This run uses the ASAP7 PDK with modified .lib files. The gates' delay, capacitance and power values were changed, so the results differ from those of the original ASAP7. The other PDK files (.lef, .gds, wire RC) are unchanged.

File: config.mk
export PLATFORM = asap7
export DESIGN_NAME = note_dropper
export DESIGN_NICKNAME = d
export VERILOG_FILES = /design/src/rtl/note_dropper.sv
export SDC_FILE = /design/constraint.sdc
export NUM_CORES = 1
export LEC_CHECK = 0
export ABC_AREA = 1
export ABC_CLOCK_PERIOD_IN_PS = 290
export BC_NLDM_LIB_FILES = /design/modified/asap7sc7p5t_AO_RVT_FF_nldm_211120.lib /design/modified/asap7sc7p5t_INVBUF_RVT_FF_nldm_220122.lib /design/modified/asap7sc7p5t_OA_RVT_FF_nldm_211120.lib /design/modified/asap7sc7p5t_SIMPLE_RVT_FF_nldm_211120.lib /design/modified/asap7sc7p5t_SEQ_RVT_FF_nldm_220123.lib
export BUFFER_PORTS_ARGS = -buffer_cell BUFx2_ASAP7_75t_R
export CORE_MARGIN = 1.5
export CORE_UTILIZATION = 28
export CORNER = BC
export CTS_CLUSTER_SIZE = 14
export DETAILED_ROUTE_END_ITERATION = 8
export SLEW_MARGIN = 20
export SYNTH_ARGS = -nofsm -noshare
export SYNTH_HDL_FRONTEND = slang
export SYNTH_SLANG_ARGS = --single-unit
File: constraint.sdc
# times in ps, capacitances in fF
create_clock -name frame_clk -period 290 [get_ports frame_clk]
set_clock_uncertainty 15 [all_clocks]
set_input_delay 43.5 -clock frame_clk [delete_from_list [all_inputs] [get_ports frame_clk]]
set_output_delay 43.5 -clock frame_clk [all_outputs]
set_load 2 [all_outputs]
File: src/rtl/note_dropper.sv
`default_nettype none
// ============================================================================
// Module   : note_dropper
// Purpose  : One falling note per instance: start delay, lane fall, and hit grading.
// Revision : 1.0
// ============================================================================
module note_dropper #(
    parameter logic [7:0] LANE_KEY    = 8'h07,
    parameter logic [7:0] START_KEY   = 8'h2C,
    parameter logic [7:0] RESTART_KEY = 8'h01,
    parameter logic [9:0] X_START     = 10'd160,
    parameter logic [9:0] Y_START     = 10'd100,
    parameter logic [9:0] Y_MAX       = 10'd400,
    parameter logic [9:0] ARROW_H     = 10'd40,
    parameter logic [9:0] HIT_LO      = 10'd340,
    parameter logic [9:0] PERF_LO     = 10'd360,
    parameter logic [9:0] PERF_HI     = 10'd380,
    parameter logic [9:0] SPEED       = 10'd1,
    parameter int         CNT_W       = 16,
    parameter int         START_DELAY = 2060
) (
    input  logic       frame_clk,
    input  logic       Reset,
    input  logic [7:0] keycode,
    input  logic [7:0] keycode_second,
    output logic [9:0] noteX,
    output logic [9:0] noteY,
    output logic       visible,
    output logic       hit,
    output logic       perfect,
    output logic       miss,
    output logic       score_pulse,
    output logic       done
);

    localparam logic [2:0] S_IDLE = 3'd0;
    localparam logic [2:0] S_WAIT = 3'd1;
    localparam logic [2:0] S_FALL = 3'd2;
    localparam logic [2:0] S_HIT  = 3'd3;
    localparam logic [2:0] S_MISS = 3'd4;

    localparam logic [CNT_W-1:0] CNT_LAST = (START_DELAY == 0) ? '0 : CNT_W'(START_DELAY - 1);

    logic [2:0]       state_q, state_d;
    logic [9:0]       y_q, y_d;
    logic [CNT_W-1:0] cnt_q, cnt_d;
    logic             prev_down_q, prev_down_d;
    logic             visible_q, visible_d;
    logic             hit_q, hit_d;
    logic             perfect_q, perfect_d;
    logic             miss_q, miss_d;
    logic             score_pulse_q, score_pulse_d;
    logic             done_q, done_d;

    logic        lane_down;
    logic        press;
    logic        restart;
    logic [10:0] bottom;
    logic [10:0] y_plus;
    logic [10:0] y_plus_bottom;
    logic [9:0]  y_step;
    logic        in_perfect;

    assign lane_down   = (keycode == LANE_KEY) | (keycode_second == LANE_KEY);
    assign press       = lane_down & ~prev_down_q;
    assign restart     = (keycode == RESTART_KEY) | (keycode_second == RESTART_KEY);
    assign prev_down_d = lane_down;

    // 11-bit arithmetic so sprite bottom never wraps near the screen edge.
    assign bottom        = {1'b0, y_q} + {1'b0, ARROW_H};
    assign y_plus        = {1'b0, y_q} + {1'b0, SPEED};
    assign y_plus_bottom = y_plus + {1'b0, ARROW_H};
    assign y_step        = (y_plus_bottom > {1'b0, Y_MAX}) ? (Y_MAX - ARROW_H) : y_plus[9:0];
    assign in_perfect    = (bottom >= {1'b0, PERF_LO}) && (bottom < {1'b0, PERF_HI});

    always_ff @(posedge frame_clk) begin
        if (Reset) begin
            state_q       <= S_IDLE;
            y_q           <= Y_START;
            cnt_q         <= '0;
            prev_down_q   <= 1'b0;
            visible_q     <= 1'b0;
            hit_q         <= 1'b0;
            perfect_q     <= 1'b0;
            miss_q        <= 1'b0;
            score_pulse_q <= 1'b0;
            done_q        <= 1'b0;
        end else begin
            state_q       <= state_d;
            y_q           <= y_d;
            cnt_q         <= cnt_d;
            prev_down_q   <= prev_down_d;
            visible_q     <= visible_d;
            hit_q         <= hit_d;
            perfect_q     <= perfect_d;
            miss_q        <= miss_d;
            score_pulse_q <= score_pulse_d;
            done_q        <= done_d;
        end
    end

    always_comb begin
        state_d = state_q;
        y_d     = y_q;
        cnt_d   = cnt_q;
        case (state_q)
            S_IDLE: begin
                if (keycode == START_KEY) begin
                    state_d = (START_DELAY == 0) ? S_FALL : S_WAIT;
                end
            end
            S_WAIT: begin
                if (restart) begin
                    state_d = S_IDLE;
                end else if (cnt_q == CNT_LAST) begin
                    state_d = S_FALL;
                end else begin
                    cnt_d = cnt_q + 1'b1;
                end
            end
            S_FALL: begin
                // Miss check outranks a press so a late press on the line still misses.
                if (restart) begin
                    state_d = S_IDLE;
                end else if (bottom >= {1'b0, Y_MAX}) begin
                    state_d = S_MISS;
                end else if (press && (bottom >= {1'b0, HIT_LO})) begin
                    state_d = S_HIT;
                end else begin
                    y_d = y_step;
                end
            end
            S_HIT, S_MISS: begin
                if (restart) begin
                    state_d = S_IDLE;
                end
            end
            default: state_d = S_IDLE;
        endcase
        if (state_d == S_IDLE) begin
            y_d   = Y_START;
            cnt_d = '0;
        end
    end

    always_comb begin
        visible_d     = (state_d == S_WAIT) || (state_d == S_FALL);
        done_d        = (state_d == S_HIT) || (state_d == S_MISS);
        hit_d         = (state_d == S_HIT);
        miss_d        = (state_d == S_MISS);
        score_pulse_d = (state_q == S_FALL) && (state_d == S_HIT);
        perfect_d     = (state_d == S_HIT) && ((state_q == S_FALL) ? in_perfect : perfect_q);
    end

    assign noteX       = X_START;
    assign noteY       = y_q;
    assign visible     = visible_q;
    assign hit         = hit_q;
    assign perfect     = perfect_q;
    assign miss        = miss_q;
    assign score_pulse = score_pulse_q;
    assign done        = done_q;

endmodule
`default_nettype wire

File: asap7_excerpts/config.mk
# From asap7/config.mk (excerpt)
# The design's config.mk overrides what is set with ?=.
export DONT_USE_CELLS          = *x1p*_ASAP7* *xp*_ASAP7*
export DONT_USE_CELLS          += SDF* ICG*
export MIN_ROUTING_LAYER       ?= M2
export MIN_CLK_ROUTING_LAYER   ?= M4
export MAX_ROUTING_LAYER       ?= M7
File: asap7_excerpts/tech.lef
# From asap7/lef/asap7_tech_1x_201209.lef (excerpt)
LAYER M1
  TYPE ROUTING ;
  DIRECTION VERTICAL ;
  PITCH 0.036 ;
  WIDTH 0.018 ;
END M1
LAYER M2
  TYPE ROUTING ;
  DIRECTION HORIZONTAL ;
  WIDTH 0.018 ;
  PITCH 0.045 0.036 ;
END M2
LAYER M3
  TYPE ROUTING ;
  DIRECTION VERTICAL ;
  PITCH 0.036 ;
  WIDTH 0.018 ;
END M3
LAYER M4
  TYPE ROUTING ;
  DIRECTION HORIZONTAL ;
  PITCH 0.048 ;
  WIDTH 0.024 ;
END M4
LAYER M5
  TYPE ROUTING ;
  DIRECTION VERTICAL ;
  PITCH 0.048 ;
  WIDTH 0.024 ;
END M5
LAYER M6
  TYPE ROUTING ;
  DIRECTION HORIZONTAL ;
  PITCH 0.064 ;
  WIDTH 0.032 ;
END M6
LAYER M7
  TYPE ROUTING ;
  DIRECTION VERTICAL ;
  PITCH 0.064 ;
  WIDTH 0.032 ;
  TYPE ROUTING ;
  DIRECTION VERTICAL ;
END M7
# From asap7/lef/asap7sc7p5t_28_R_1x_220121a.lef (excerpt)
SITE asap7sc7p5t
  CLASS CORE ;
  SIZE 0.054 BY 0.270 ;
END asap7sc7p5t
File: asap7_excerpts/setRC.tcl
# From asap7/setRC.tcl (excerpt)
# kohm/um and fF/um, for estimates until the routed wires are extracted.
set_layer_rc -layer M2 -resistance 4.62311E-02 -capacitance 1.84542E-01
set_layer_rc -layer M3 -resistance 3.63251E-02 -capacitance 1.53955E-01
set_layer_rc -layer M4 -resistance 2.03083E-02 -capacitance 1.89434E-01
set_layer_rc -layer M5 -resistance 1.93005E-02 -capacitance 1.71593E-01
set_layer_rc -layer M6 -resistance 1.18619E-02 -capacitance 1.76146E-01
set_layer_rc -layer M7 -resistance 1.25311E-02 -capacitance 1.47030E-01
set_wire_rc -signal -resistance 3.23151E-02 -capacitance 1.73323E-01
set_wire_rc -clock -resistance 5.13971E-02 -capacitance 1.44549E-01
File: asap7_excerpts/modified/cells.lib
/* modified .lib: these are not the original PDK's values */
/* Excerpt of the modified library that the flow read. It holds, for a selection of cell families,
   the type with the most instances after synthesis (run 1). Some cells of the worst setup path
   after synthesis (run 1) are included. Some of that path's arcs have their delay table, with only
   the index points near the path's slews and loads. Further tables are examples, with their first
   few index points only. All files have the units and conditions of the first. Everything else is
   left out. */
/* /design/modified/asap7sc7p5t_AO_RVT_FF_nldm_211120.lib (modified) */
library (asap7sc7p5t_AO_RVT_FF_nldm_211120) {
  delay_model : table_lookup;
  capacitive_load_unit (1,ff);
  leakage_power_unit : "1pW";
  time_unit : "1ps";
  voltage_unit : "1V";
  nom_voltage : 0.77;
  lu_table_template (delay_template_7x7_x1) {
    variable_1 : input_net_transition;
    variable_2 : total_output_net_capacitance;
  }
  cell (AOI21x1_ASAP7_75t_R) {
    area : 0.11664;
    leakage_power () {
      value : 78.3688;
    }
    pin (Y) {
      direction : output;
      function : "(!A1 * !B) + (!A2 * !B)";
      timing () {
        related_pin : "A2";
        timing_sense : negative_unate;
        timing_type : combinational;
        cell_fall (delay_template_7x7_x1) {
          index_1 ("20, 40");
          index_2 ("2.88, 5.76");
          values ( \
            "8.91629, 12.909", \
            "10.7688, 15.2909" \
          );
        }
      }
    }
    pin (A1) {
      direction : input;
      capacitance : 1.56214;
    }
    pin (A2) {
      direction : input;
      capacitance : 1.37311;
    }
    pin (B) {
      direction : input;
      capacitance : 1.56444;
    }
  }
}
/* /design/modified/asap7sc7p5t_INVBUF_RVT_FF_nldm_220122.lib (modified) */
library (asap7sc7p5t_INVBUF_RVT_FF_nldm_211120) {
  lu_table_template (delay_template_7x7_x1) {
    variable_1 : input_net_transition;
    variable_2 : total_output_net_capacitance;
  }
  power_lut_template (power_template_7x7_x1) {
    variable_1 : input_transition_time;
    variable_2 : total_output_net_capacitance;
  }
  cell (BUFx12f_ASAP7_75t_R) {
    area : 0.26244;
    pin (Y) {
      direction : output;
      function : "A";
      timing () {
        related_pin : "A";
        timing_sense : positive_unate;
        timing_type : combinational;
        cell_fall (delay_template_7x7_x1) {
          index_1 ("5, 10, 20, 40");
          index_2 ("5.76, 11.52, 23.04");
          values ( \
            "9.92412, 11.3391, 13.6999", \
            "11.2224, 12.6384, 15.0172", \
            "13.6604, 15.0874, 17.4802", \
            "17.1917, 18.6918, 21.1638" \
          );
        }
      }
    }
    pin (A) {
      direction : input;
      capacitance : 3.07007;
    }
  }
  cell (BUFx2_ASAP7_75t_R) {
    area : 0.0729;
    leakage_power () {
      value : 49.5778;
    }
    pin (Y) {
      direction : output;
      function : "A";
    }
    pin (A) {
      direction : input;
      capacitance : 0.68091;
    }
  }
  cell (INVx1_ASAP7_75t_R) {
    area : 0.04374;
    leakage_power () {
      value : 22.8313;
    }
    pin (Y) {
      direction : output;
      function : "!A";
      internal_power () {
        related_pin : "A";
        rise_power (power_template_7x7_x1) {
          index_1 ("5, 10");
          index_2 ("0.72, 1.44");
          values ( \
            "0.165481, 0.17043", \
            "0.15933, 0.162308" \
          );
        }
      }
    }
    pin (A) {
      direction : input;
      capacitance : 0.724739;
    }
  }
  cell (INVx3_ASAP7_75t_R) {
    area : 0.0729;
    pin (Y) {
      direction : output;
      function : "!A";
      timing () {
        related_pin : "A";
        timing_sense : negative_unate;
        timing_type : combinational;
        cell_rise (delay_template_7x7_x1) {
          index_1 ("10, 20, 40, 80");
          index_2 ("2.88, 5.76, 11.52");
          values ( \
            "5.72269, 7.86315, 11.9709", \
            "7.48187, 10.2897, 14.645", \
            "10.0022, 13.7805, 19.5006", \
            "13.4304, 18.5366, 26.0193" \
          );
        }
      }
    }
    pin (A) {
      direction : input;
      capacitance : 2.07702;
    }
  }
}
/* /design/modified/asap7sc7p5t_OA_RVT_FF_nldm_211120.lib (modified) */
library (asap7sc7p5t_OA_RVT_FF_nldm_211120) {
  lu_table_template (delay_template_7x7_x1) {
    variable_1 : input_net_transition;
    variable_2 : total_output_net_capacitance;
  }
  cell (OA21x2_ASAP7_75t_R) {
    area : 0.10206;
    leakage_power () {
      value : 97.0823;
    }
    pin (Y) {
      direction : output;
      function : "(A1 * B) + (A2 * B)";
      timing () {
        related_pin : "A1";
        timing_sense : positive_unate;
        timing_type : combinational;
        cell_rise (delay_template_7x7_x1) {
          index_1 ("5, 10");
          index_2 ("1.44, 2.88, 5.76");
          values ( \
            "13.2553, 15.4, 19.0736", \
            "14.4939, 16.6391, 20.3099" \
          );
        }
      }
    }
    pin (A1) {
      direction : input;
      capacitance : 0.803864;
    }
    pin (A2) {
      direction : input;
      capacitance : 0.843037;
    }
    pin (B) {
      direction : input;
      capacitance : 0.827217;
    }
  }
}
/* /design/modified/asap7sc7p5t_SIMPLE_RVT_FF_nldm_211120.lib (modified) */
library (asap7sc7p5t_SIMPLE_RVT_FF_nldm_250407) {
  lu_table_template (delay_template_7x7) {
    variable_1 : input_net_transition;
    variable_2 : total_output_net_capacitance;
  }
  power_lut_template (power_template_7x7) {
    variable_1 : input_transition_time;
    variable_2 : total_output_net_capacitance;
  }
  cell (AND3x1_ASAP7_75t_R) {
    area : 0.08748;
    cell_leakage_power : 66.4168;
    leakage_power () {
      value : 66.4168;
    }
    pin (Y) {
      direction : output;
      function : "(A * B * C)";
      timing () {
        related_pin : "A";
        timing_sense : positive_unate;
        timing_type : combinational;
        cell_rise (delay_template_7x7) {
          index_1 ("5, 10");
          index_2 ("0.72, 1.44, 2.88");
          values ( \
            "18.1189, 21.0637, 26.092", \
            "19.5634, 22.4917, 27.5123" \
          );
        }
      }
    }
    pin (A) {
      direction : input;
      capacitance : 0.640256;
    }
    pin (B) {
      direction : input;
      capacitance : 0.600198;
    }
    pin (C) {
      direction : input;
      capacitance : 0.632509;
    }
  }
  cell (NAND2x1_ASAP7_75t_R) {
    area : 0.08748;
    cell_leakage_power : 43.8137;
    leakage_power () {
      value : 43.8137;
    }
    pin (Y) {
      direction : output;
      function : "(!A) + (!B)";
    }
    pin (A) {
      direction : input;
      capacitance : 1.28399;
    }
    pin (B) {
      direction : input;
      capacitance : 1.28585;
    }
  }
  cell (NAND2x2_ASAP7_75t_R) {
    area : 0.1458;
    pin (Y) {
      direction : output;
      function : "(!A) + (!B)";
      timing () {
        related_pin : "A";
        timing_sense : negative_unate;
        timing_type : combinational;
        cell_fall (delay_template_7x7) {
          index_1 ("10, 20, 40");
          index_2 ("1.44, 2.88, 5.76, 11.52");
          values ( \
            "8.02532, 10.1149, 13.8386, 21.1336", \
            "9.36822, 11.7809, 16.0214, 23.5965", \
            "10.9675, 14.0426, 19.1374, 27.7848" \
          );
        }
      }
    }
    pin (A) {
      direction : input;
      capacitance : 2.49792;
    }
    pin (B) {
      direction : input;
      capacitance : 2.64389;
    }
  }
  cell (NOR2x1_ASAP7_75t_R) {
    area : 0.08748;
    cell_leakage_power : 24.7714;
    leakage_power () {
      value : 24.7714;
    }
    pin (Y) {
      direction : output;
      function : "(!A * !B)";
      internal_power () {
        related_pin : "B";
        rise_power (power_template_7x7) {
          index_1 ("5, 10");
          index_2 ("0.72, 1.44, 2.88");
          values ( \
            "0.623571, 0.637982, 0.649572", \
            "0.607549, 0.6195, 0.635249" \
          );
        }
      }
    }
    pin (A) {
      direction : input;
      capacitance : 1.01318;
    }
    pin (B) {
      direction : input;
      capacitance : 1.0269;
    }
  }
  cell (NOR2x2_ASAP7_75t_R) {
    area : 0.1458;
    pin (Y) {
      direction : output;
      function : "(!A * !B)";
      timing () {
        related_pin : "A";
        timing_sense : negative_unate;
        timing_type : combinational;
        cell_rise (delay_template_7x7) {
          index_1 ("10, 20, 40");
          index_2 ("2.88, 5.76");
          values ( \
            "8.52278, 11.7425", \
            "10.1746, 13.7478", \
            "12.4101, 16.6867" \
          );
        }
      }
    }
    pin (A) {
      direction : input;
      capacitance : 1.96073;
    }
    pin (B) {
      direction : input;
      capacitance : 2.07072;
    }
  }
  cell (OR4x1_ASAP7_75t_R) {
    area : 0.10206;
    cell_leakage_power : 49.8518;
    leakage_power () {
      value : 49.8518;
    }
    pin (Y) {
      direction : output;
      function : "(A) + (B) + (C) + (D)";
      timing () {
        related_pin : "A";
        timing_sense : positive_unate;
        timing_type : combinational;
        cell_rise (delay_template_7x7) {
          index_1 ("5, 10, 20");
          index_2 ("0.72, 1.44");
          values ( \
            "9.46495, 11.4192", \
            "10.8173, 12.7739", \
            "12.6815, 14.6772" \
          );
        }
      }
    }
    pin (A) {
      direction : input;
      capacitance : 0.716054;
    }
    pin (B) {
      direction : input;
      capacitance : 0.668873;
    }
    pin (C) {
      direction : input;
      capacitance : 0.667444;
    }
    pin (D) {
      direction : input;
      capacitance : 0.687183;
    }
  }
  cell (TIEHIx1_ASAP7_75t_R) {
    area : 0.04374;
    cell_leakage_power : 0.769713;
    leakage_power () {
      value : 0.769713;
    }
    pin (H) {
      direction : output;
      function : "1";
    }
  }
  cell (XOR2x2_ASAP7_75t_R) {
    area : 0.16038;
    cell_leakage_power : 80.4372;
    leakage_power () {
      value : 80.4372;
    }
    pin (Y) {
      direction : output;
      function : "(A * !B) + (!A * B)";
      timing () {
        related_pin : "A";
        timing_sense : non_unate;
        timing_type : combinational;
        cell_rise (delay_template_7x7) {
          index_1 ("5, 10, 20");
          index_2 ("1.44, 2.88, 5.76");
          values ( \
            "19.2461, 21.4001, 25.0668", \
            "20.4687, 22.6261, 26.2921", \
            "22.5949, 24.7541, 28.4223" \
          );
        }
      }
    }
    pin (A) {
      direction : input;
      capacitance : 1.1452;
    }
    pin (B) {
      direction : input;
      capacitance : 1.244;
    }
  }
}
/* /design/modified/asap7sc7p5t_SEQ_RVT_FF_nldm_220123.lib (modified) */
library (asap7sc7p5t_SEQ_RVT_FF_nldm_220123) {
  lu_table_template (delay_template_7x7) {
    variable_1 : input_net_transition;
    variable_2 : total_output_net_capacitance;
  }
  power_lut_template (passive_power_template_7x1) {
    variable_1 : input_transition_time;
  }
  cell (DFFHQNx1_ASAP7_75t_R) {
    area : 0.2916;
    leakage_power () {
      value : 85.8979;
    }
    pin (QN) {
      direction : output;
      function : "IQN";
      timing () {
        related_pin : "CLK";
        timing_sense : non_unate;
        timing_type : rising_edge;
        cell_fall (delay_template_7x7) {
          index_1 ("5, 10");
          index_2 ("2.88, 5.76, 11.52");
          values ( \
            "39.9029, 48.4085, 62.595", \
            "41.3712, 49.8758, 64.0482" \
          );
        }
      }
    }
    pin (CLK) {
      direction : input;
      capacitance : 0.50113;
      internal_power () {
        when : "(!D * !QN)";
        fall_power (passive_power_template_7x1) {
          index_1 ("5, 10");
          values ( \
            "0.547454, 0.543034" \
          );
        }
      }
    }
    pin (D) {
      direction : input;
      capacitance : 0.596496;
    }
    ff (IQN,IQNN) {
      clocked_on : "CLK";
      next_state : "!D";
    }
  }
}
Results with the modified .lib:
[After elaboration in Yosys (flattened, before gate mapping)]
Cells that the tools add are included.
Cells by class
  equal/unequal tests: 14
  bitwise operators: 8
  multiplexer cells: 10
  reductions and logical operators: 12
  add/subtract/negate cells: 4
  order comparisons: 5
Operators by type and width (count)
  $ge 11x9->1 const B: 3
  $mux 3: 7
  $add 16x1->16 const B: 1
  $eq 16x12->1 const B: 1
  $eq 8x1->1 const B: 2
  $eq 8x3->1 const B: 2
  $eq 3x2->1 const B: 4
  $pmux 3 s4: 1
  $add 10x1->11 const B: 1
  $add 10x6->11 const B: 1
  $add 11x6->11 const B: 1
  $gt 11x9->1 const B: 1
  $lt 11x9->1 const B: 1
  $mux 10: 1
  $eq 8x6->1 const B: 1
  $eq 3x1->1 const B: 2
  $eq 3x3->1 const B: 2
  $logic_not 3->1: 2
  $not 1->1: 5
  $logic_and 1x1->1: 4
  $reduce_and 4->1: 1
  $reduce_or 2->1: 2
  $reduce_and 3->1: 1
  $logic_or 1x1->1: 2
  3 further kinds: 4
Word-level totals
  output and inout port bits: 26
  input port bits: 18
  flip-flop bits (word level): 36

[Logic depth before layout (Yosys ltp)]
Gate-level depths: netlist (run 1).
  depth after elaboration: 10
  gate-level depth with buffers: 12
  gate-level depth less buffers: 12

[Worst setup path after synthesis (run 1)]
Ideal clock, no wire load.
  kind: flip-flop to flip-flop
  start: reg y_q[4] (netlist: noteY[4])
  end: reg cnt_q[0]
  buffers on the path: 1
  setup time: 14.4 ps
  path slack: 59.3 ps
  stages on the path, launching flop included: 12
  required time: 260.6 ps
  arrival: 201.3 ps
  path through: DFFHQNx1 INVx3 AOI21x1 NOR2x2 AOI211x1 INVx3 NAND2x2 NOR2x2 NOR2x2 AO31x2 BUFx12f NOR2x2
Between the ends
  longest elaborated chain between the ends: 9
  elaborated cells on any way between the ends: 10
  classes of those cells: add/sub: 1; order compare: 2; mux: 4; reduce/logical: 3
RTL lines
  from (decl): line 45  | logic [9:0] y_q, y_d;
  from (signal assigned): line 90  | y_q <= y_d;
  $add 10x6->11 *: line 70  | assign bottom = {1'b0, y_q} + {1'b0, ARROW_H};
  $ge 11x9->1: line 127  | end else if (press && (bottom >= {1'b0, HIT_LO})) begin
  $logic_and 1x1->1: line 127
  $mux 3: line 127
  $mux 3 *: line 125  | end else if (bottom >= {1'b0, Y_MAX}) begin
  $mux 3 *: line 123  | if (restart) begin
  $pmux 3 s4 *: line 106  | case (state_q)
  $logic_not 3->1 *: line 140  | if (state_d == S_IDLE) begin
  $reduce_or 2->1 (no source line) *
  to (signal assigned): line 91  | cnt_q <= cnt_d;
  to (decl): line 46  | logic [CNT_W-1:0] cnt_q, cnt_d;
Mark *: on every way between the ends. The rest lies on a longest branch, timed or not.
A chain may end at the register's enable or synchronous reset.

[Worst setup path in the final report (run 1)]
  start: reg y_q[4] (netlist: noteY[4])
  end: reg cnt_q[6]
The elaborated chain is that of the path after synthesis.

[The excerpt's cells in the synthesized netlist (run 1)]
Instances and area
  INVx1: count 62, area of all instances 2.712 um^2
  NOR2x1: count 47, area of all instances 4.112 um^2
  DFFHQNx1: count 34, area of all instances 9.914 um^2
  NOR2x2: count 24, area of all instances 3.499 um^2
  AOI21x1: count 22, area of all instances 2.566 um^2
  NAND2x1: count 21, area of all instances 1.837 um^2
  XOR2x2: count 15, area of all instances 2.406 um^2
  OA21x2: count 14, area of all instances 1.429 um^2
  BUFx2: count 14, area of all instances 1.021 um^2
  AND3x1: count 11, area of all instances 0.962 um^2
  INVx3: count 4, area of all instances 0.292 um^2
  BUFx12f: count 2, area of all instances 0.525 um^2
  OR4x1: count 2, area of all instances 0.204 um^2
  NAND2x2: count 1, area of all instances 0.146 um^2
  TIEHIx1: count 1, area of all instances 0.044 um^2
  other types (13): count 50, area of all instances 6.124 um^2
  all cells: count 324, area of all instances 37.791 um^2

[Cell delays on the worst setup path before layout (run 1)]
Ideal clock, no wire load.
Start of the path
  kind: flip-flop to flip-flop
  clock arrival at the launching flip-flop: 0.0 ps
Arc by arc
  DFFHQNx1: arc CLK to QN, transitions rise to fall, input slew 0.0 ps, output load 6.50 fF, cell delay 48.8 ps
  INVx3: arc A to Y, transitions fall to rise, input slew 39.9 ps, output load 8.37 fF, cell delay 16.4 ps
  AOI21x1: arc A2 to Y, transitions rise to fall, input slew 20.4 ps, output load 3.90 fF, cell delay 10.4 ps
  NOR2x2: arc B to Y, transitions fall to rise, input slew 15.5 ps, output load 2.71 fF, cell delay 9.0 ps
  AOI211x1: arc A1 to Y, transitions rise to fall, input slew 14.2 ps, output load 8.55 fF, cell delay 29.9 ps
  INVx3: arc A to Y, transitions fall to rise, input slew 57.0 ps, output load 5.44 fF, cell delay 15.3 ps
  NAND2x2: arc A to Y, transitions rise to fall, input slew 18.8 ps, output load 3.92 fF, cell delay 13.1 ps
  NOR2x2: arc A to Y, transitions fall to rise, input slew 18.8 ps, output load 3.65 fF, cell delay 10.9 ps
  NOR2x2: arc B to Y, transitions rise to fall, input slew 13.4 ps, output load 3.85 fF, cell delay 9.6 ps
  AO31x2: arc A2 to Y, transitions fall to fall, input slew 13.2 ps, output load 8.17 fF, cell delay 16.6 ps
  BUFx12f: arc A to Y, transitions fall to fall, input slew 15.5 ps, output load 20.67 fF, cell delay 15.9 ps
  NOR2x2: arc B to Y, transitions fall to rise, input slew 11.4 ps, output load 0.60 fF, cell delay 5.5 ps
End of the path
  arrival: 201.3 ps
  required time: 260.6 ps
  path slack: 59.3 ps

Results with the modified .lib:
==> results of run 1 <==
[synthesized netlist by cell type]
cell type	instances	share of area
INVx1	62	0.072
NOR2x1	47	0.11
DFFHQNx1	34	0.26
NOR2x2	24	0.093
AOI21x1	22	0.068
NAND2x1	21	0.049
XOR2x2	15	0.064
BUFx2	14	0.027
OA21x2	14	0.038
AO21x1	12	0.028
NOR3x1	12	0.051
AND3x1	11	0.025
OAI21x1	8	0.025
AND2x2	7	0.016
INVx3	4	0.0077
AOI211x1	3	0.014
BUFx12f	2	0.014
OR4x1	2	0.0054
AND5x1	1	0.0031
AO211x2	1	0.0062
AO31x2	1	0.0062
BUFx6f	1	0.0039
INVx2	1	0.0015
NAND2x2	1	0.0039
OR2x2	1	0.0023
TIEHIx1	1	0.0012
TIELOx1	1	0.0012
XNOR2x2	1	0.0042
[cell usage in the layout (no fill, tap or decap), types with 3 or more instances in the layout]
cell type  Yosys  routed
AOI21x1       22      22
NOR2x1        47      47
NOR3x1        12      12
OAI21x1        8       8
BUFx3          0       4
AND3x1        11      11
DFFHQNx1      34      34
NAND2x1       21      21
TIELOx1        1       9
XOR2x2        15      15
AO21x1        12      12
BUFx2         14      34
INVx1         62      62
INVx3          4       4
NOR2x2        24      24
BUFx4          0       5
AND2x2         7       7
OA21x2        14      14
AOI211x1       3       3
[flip-flops by register name (all words and copies together), names as in the netlist]
signal / count
cnt_q: 16
done: 1
hit: 1
noteY: 9
perfect: 1
prev_down_q: 1
score_pulse: 1
state_q: 3
visible: 1
[routing by layer]
| layer | global-route usage | share of wire | wire (um) |
|---|---|---|---|
| M3 | 0.0785 | 0.49 | 314 |
| M5 | 0.0119 | 0.037 | 24 |
| M6 | 0 | 0 | 0 |
| M2 | 0.0818 | 0.40 | 260 |
| M4 | 0.0170 | 0.068 | 44 |
| M7 | 0 | 0 | 0 |
[stage by stage]
| stage | cells | total power, mW | util | instance area [um2] |
|---|---|---|---|---|
| 6_report | 443 | 0.261 | 0.323 | 42.3 |
| 5_1_grt | 443 | 0.270 | 0.323 | 42.3 |
| 4_1_cts | 443 | 0.264 | 0.323 | 42.3 |
| 3_5_place_dp | 436 | 0.155 | 0.318 | 41.6 |
| 3_3_place_gp | 436 | 0.155 | 0.318 | 41.6 |
| 2_1_floorplan | 333 | 0.152 | - | 38.2 |
[cells by family after synthesis]
kind of cell / count (synthesis) / synth area share
flops: 34 / 0.262
simple gates: 127 / 0.357
other cells: 2 / 0.00231
buf+inv: 84 / 0.126
xor+xnor: 16 / 0.0679
compound gates: 61 / 0.184
[worst min path at each step]
stage | depth (start not counted) | end
5_1_grt | 2 | prev_down_q
2_1_floorplan | 3 | cnt_q[14]
6_report | 2 | prev_down_q
3_5_place_dp | 3 | cnt_q[14]
3_3_place_gp | 3 | cnt_q[14]
4_1_cts | 2 | prev_down_q
[area by class of cell]
type	instances	area, um2
Tap cell	84	2.45
Fill cell	628	88.8
Sequential cell	34	9.91
Tie cell	11	0.481
Multi-Input combinational cell	204	23.0
Clock buffer	7	0.656
Timing Repair Buffer	36	2.68
Inverter	67	3.06
[critical path, cell delays in order, from the launching register on]
cell      delay (ps)
DFFHQNx1          53
INVx3             16
AOI21x1           11
NOR2x2             9
AOI211x1          16
BUFx3             19
AO21x1            12
NAND2x1           23
AO31x2            27
BUFx3             26
NOR2x2             8
[where the power goes]
| part | internal, mW | total (mW) | switching [mW] |
|---|---|---|---|
| sequential | 0.133 | 0.133 | 0.0000343 |
| combinational | 0.00674 | 0.0184 | 0.0116 |
| clock | 0.0513 | 0.110 | 0.0587 |
| total | 0.191 | 0.261 | 0.0704 |
==> metrics.txt, run 1 <==
fin nets=377; HPWL Detailed=542 um; H-Tree Depth=2; unrepaired setup endpoints after global routing=no; CP Max Fanout=9; setup_tns=0 ps; synthesized instance count=324; via count of the routed design=2,418; TritonCTS clock tree=done; GR Overflow Total=0; nature of the critical path endpoint=flip-flop; DRT antenna net count=0; Post-CTS Hold Fix Bufs=0; # IOs=44; Setup crit start kind=flip-flop; Worst EP required=306 ps; die width=14.6 um; Final Max Tran Viols=0; Tcrit/Tclk final=0.845; drt first pass iters=3; register area share after synthesis=0.262; Post CTS Setup Buffer Count=0; hold path startpoint=Reset; clk sinks=34; initial DRC count=16; Max-Slew Margin vs Limit=0.766; final hold violation count=0; Num CTS Buffers=5; Worst-path clk slew=12 ps; Worst Max-Slew Pin Slew=74.9 ps; Root Driver=BUFx4; largest net degree at the start of global routing=16; mean post-synth cell area=0.117 um2; synth unique cells=28; Buffers on Ports=32; Rows=42; die area=214 um2; FF+latch count, synth=34; Final GP Congestion=0.514; crit path from=noteY[4]; clock tree buffer depth=2; outcome=finished, final reports clean; Critical Path Sink=cnt_q[6]; final setup margin=44.9 ps; final WL=644 um; PwrDens=6180 mW/mm2; Area growth, synth to finish=11.9%; final hold slack=6.44 ps; core area=131 um2; die height=14.6 um; reg2reg setup slack=45 ps; Reg2Reg Capture Point=cnt_q[6]; leakage power total=17.3 nW; kind of critical path=reg -> reg; Avg WL per Cell=1.45 um; pre-CTS WS=43.0 ps; clock latency on the worst-skew pair=33 ps; Reg-to-Reg Start=noteY[4]; # DRC=0; Final min period=245 ps; GRT Util Overall=0.0389; global-route wire length before repair=1.07 mm; Max-Cap Viols=0; Peak VDD IR=0.00180 V; post-DR vias/cell=5.46; fmax=4.08 GHz; Initial Util=0.288; proportion of layout cells with a drive suffix above 1=0.315; Reg2Reg Depth=10; vias in the first global route=2,352; cts repair resizes=0; ant diodes=0; Synth Warn #=1; post-synthesis instance area=37.8 um2; Hold/Removal Path Class=in -> reg; WP data arrival=262 ps; final setup violation count=0
(Power assumes the default switching activity.)
==> run 2: changes to the inputs <==
ABC_CLOCK_PERIOD_IN_PS = 220   (was 290)
clock period = 220 ps   (was 290 ps; I/O delays follow)
Results with the modified .lib:
==> metrics.txt, run 2 (synthesis gave the netlist of run 1 again) <==
unrepaired setup endpoints after global routing=no; Worst Hold Path EP=prev_down_q; die area=214 um2; Root Driver=BUFx4; M2 WL=258 um; PwrDens=8490 mW/mm2; Tcrit/Tclk final=0.963; register area=9.94 um2; largest net degree at the start of global routing=16; clk sinks=34; Final Util=0.344; largest register by flop count=cnt_q; Reg2Reg Capture Point=cnt_q[5]; Worst EP required=236 ps; CP Max Fanout=7; H-Tree Depth=2; fmax=4.72 GHz; vias in the first global route=2,449; Worst-path clk slew=13 ps; kind of critical path=reg -> reg; Setup crit start kind=flip-flop; DRT antenna net count=0; TritonCTS clock tree=done; setup_tns=0 ps; WP data arrival=228 ps; Area growth, synth to finish=19.2%; Max-Cap Viols=0; cts repair resizes=0; most frequent cells in the layout=62 x INVx1, 47 x NOR2x1, 34 x BUFx2; # DRC=0; die width=14.6 um; final hold violation count=0; fin nets=403; filler instances=627; GR Overflow Total=0; global-route wire length before repair=1.08 mm; area of the multi-input gates=23.0 um2; Worst Hold Depth=3; reg2reg setup slack=8 ps; post-placement cell area=44.1 um2; max reg flops=16; Max-Slew Margin vs Limit=0.845; Post-CTS Hold Fix Bufs=1; Buffers on Ports=32; Hold/Removal Path Class=in -> reg; Post CTS Setup Buffer Count=0; Num CTS Buffers=5; routed wl M3=336 um; Reg-to-Reg Start=noteY[6]; Post-Layout Inst Area=45.1 um2; Finished Layout Cells=470; leakage power total=19.8 nW; Peak VDD IR=0.00220 V; Initial Util=0.288; final setup violation count=0; Final GP Congestion=0.511; Worst Max-Slew Pin Slew=49.6 ps; Avg WL per Cell=1.41 um; Final Max Tran Viols=0; proportion of layout cells with a drive suffix above 1=0.368; Pwr Total=0.383 mW; crit path from=noteY[6]; final setup margin=8.19 ps; Rows=42; M4 wire len=42 um; ant diodes=0; final WL=662 um; core area=131 um2; # IOs=44; drt first pass iters=2; initial DRC count=47; clock latency on the worst-skew pair=34 ps; die height=14.6 um; outcome=finished, final reports clean; pre-CTS WS=5.48 ps; nature of the critical path endpoint=flip-flop; placed cells=461; hold path startpoint=Reset; commonest non-fill, non-tap cell in the layout=INVx1; Final min period=212 ps; via count of the routed design=2,551; HPWL Detailed=572 um; clock tree buffer depth=2; GRT Util Overall=0.0395; Reg2Reg Depth=10; post-DR vias/cell=5.43; final hold slack=4.59 ps
==> run 2: cell type report <==
class                           instances  share of cell area
Inverter                               67              0.0680
Multi-Input combinational cell        204               0.511
Tap cell                               84              0.0544
Sequential cell                        34               0.221
Timing Repair Buffer                   62               0.115
Tie cell                               11              0.0107
Clock buffer                            8              0.0201
==> run 2: critical path: stages (launching register included) <==
cell and delay (ps):
DFFHQNx1 54, INVx2 17, AOI21x1 10, AOI211x1 19, INVx3 8, NAND2x2 16, NOR2x2 13, NOR2x2 11
AO31x2 15, BUFx3 21, NOR2x2 7
==> run 2: worst max path at each step <==
| stage | endpoint | slack [ps] | cells after the start |
|---|---|---|---|
| 3_3_place_gp | cnt_q[11] | 8 | 11 |
| 2_1_floorplan | cnt_q[0] | -8 | 11 |
| 4_1_cts | cnt_q[11] | 9 | 10 |
| 6_report | cnt_q[5] | 8 | 10 |
| 3_5_place_dp | cnt_q[11] | 5 | 11 |
| 5_1_grt | cnt_q[11] | 2 | 11 |
==> run 2: metal layers <==
layer / global-route usage / share of wire / vias to the layer above
M7: 0 / 0 / -
M6: 0 / 0 / 0
M5: 0.0111 / 0.036 / 0
M4: 0.0141 / 0.063 / 33
M3: 0.0830 / 0.51 / 97
M2: 0.0825 / 0.39 / 1329
M1: - / - / 1092
==> run 2: where the power goes <==
group	total, mW	switching (mW)	internal [mW]
Combinational	0.0250	0.0156	0.00943
Clock	0.183	0.0845	0.0983
Sequential	0.175	0.0000462	0.175
Total	0.383	0.100	0.283
==> run 3: changes to the inputs <==
RECOVER_POWER = 100   (was not set)
Results with the modified .lib:
==> metrics.txt, run 3 (synthesis gave the netlist of run 1 again) <==
# DRC=0; drt first pass iters=2; Post CTS Setup Buffer Count=0; # IOs=44; Finished Layout Cells=470; initial DRC count=47; Worst Hold Depth=3; Area growth, synth to finish=19.0%; largest register by flop count=cnt_q; die area=214 um2; most frequent cells in the layout=62 x INVx1, 47 x NOR2x1, 38 x BUFx2; outcome=finished, final reports clean; Max-Slew Margin vs Limit=0.845; die width=14.6 um; Final Util=0.343; H-Tree Depth=2; leakage power total=19.6 nW; post-DR vias/cell=5.43; proportion of layout cells with a drive suffix above 1=0.365; commonest non-fill, non-tap cell in the layout=INVx1; WP data arrival=230 ps; setup_tns=0 ps; final WL=663 um; core area=131 um2; largest net degree at the start of global routing=16; kind of critical path=reg -> reg; Max-Cap Viols=0; P_sw=0.100 mW; Final min period=213 ps; Num CTS Buffers=5; Peak VDD IR=0.00220 V; Worst Max-Slew Pin Slew=49.5 ps; clock tree buffer depth=2; Buffers on Ports=32; filler instances=626; final hold violation count=0; Hold/Removal Path Class=in -> reg; GR Overflow Total=0; PwrDens=8510 mW/mm2; nature of the critical path endpoint=flip-flop; Rows=42; Tcrit/Tclk final=0.970; max reg flops=16; Root Driver=BUFx4; Sw Share=0.261; Reg power frac=0.457; Reg-to-Reg Start=noteY[3]; fin nets=403; GRT Util Overall=0.0395; TritonCTS clock tree=done; logic gate share of total power=0.065; clk sinks=34; Worst-path clk slew=13 ps; DRT antenna net count=0; Final GP Congestion=0.511; final setup violation count=0; Pwr Total=0.383 mW; Worst EP required=236 ps; Setup crit start kind=flip-flop; Internal=0.283 mW; global-route wire length before repair=1.08 mm; ant diodes=0; CP Max Fanout=7; Avg WL per Cell=1.41 um; placed cells=461; hold path startpoint=Reset; crit path from=noteY[3]; vias in the first global route=2,449; clock latency on the worst-skew pair=34 ps; unrepaired setup endpoints after global routing=no; via count of the routed design=2,554; cts repair resizes=0; Reg2Reg Depth=12; Final Max Tran Viols=0; fmax=4.69 GHz; Initial Util=0.288; clock share of power=0.478; die height=14.6 um; HPWL Detailed=572 um
run 3: changes by cell type in the layout (fill, tap and decap cells not counted):
cell	delta
BUFx3	-4
BUFx2	+4
DFFHQNx1	+1
DFFHQNx2	-1
run 3: worst max-delay path, stage by stage, from the launching register on:
cell and delay (ps):
DFFHQNx1 35, BUFx2 19, INVx3 8, AOI21x1 10, NOR2x2 9, AOI211x1 19
INVx3 8, NAND2x2 16, NOR2x2 13, NOR2x2 11, AO31x2 15, BUFx3 21
NOR2x2 7
run 3: worst paths after layout:
check                endpoint  slack (ps)
setup / recovery     cnt_q[5]           7
setup reg to reg     cnt_q[5]           7
hold / removal    prev_down_q           5
hold reg to reg     cnt_q[14]          33
run 3: what timing repair did:
item	CTS	global route
setup endpoints to repair	0	0
endpoints found under the hold margin	4	0
hold buffers	1	0
run 3: power groups by stage:
stage	Sequential, mW	Combinational, mW	Clock [mW]
floorplan	0.181	0.0195	0
global placement	0.181	0.0244	0
detailed placement	0.181	0.0246	0
CTS	0.175	0.0251	0.186
global route	0.175	0.0265	0.193
finish	0.175	0.0250	0.183
run 3: routing by layer:
layer  wire [um]  global-route usage
M2           259              0.0825
M3           337              0.0830
M4            42              0.0141
M5            24              0.0111
M6             0                   0
M7             0                   0
run 3: area by class of cell:
cell class	instances	area, um2	share of cell area
multi-input cells	204	23.0	0.512
flip-flops and latches	34	9.93	0.221
repair buffers	62	5.12	0.114
inverters	67	3.06	0.0681
well taps	84	2.45	0.0545
clock buffers	8	0.904	0.0201
tie cells	11	0.481	0.0107
run 3: through the flow:
stage               setup WS, ps  hold WS, ps  instance area, um2
floorplan                  -7.69         30.0                38.2
global placement            7.81         32.0                44.1
detailed placement          5.48         32.2                44.1
CTS                         9.40         4.50                45.1
global route               0.981         4.64                45.0
finish                      6.71         4.59                45.0
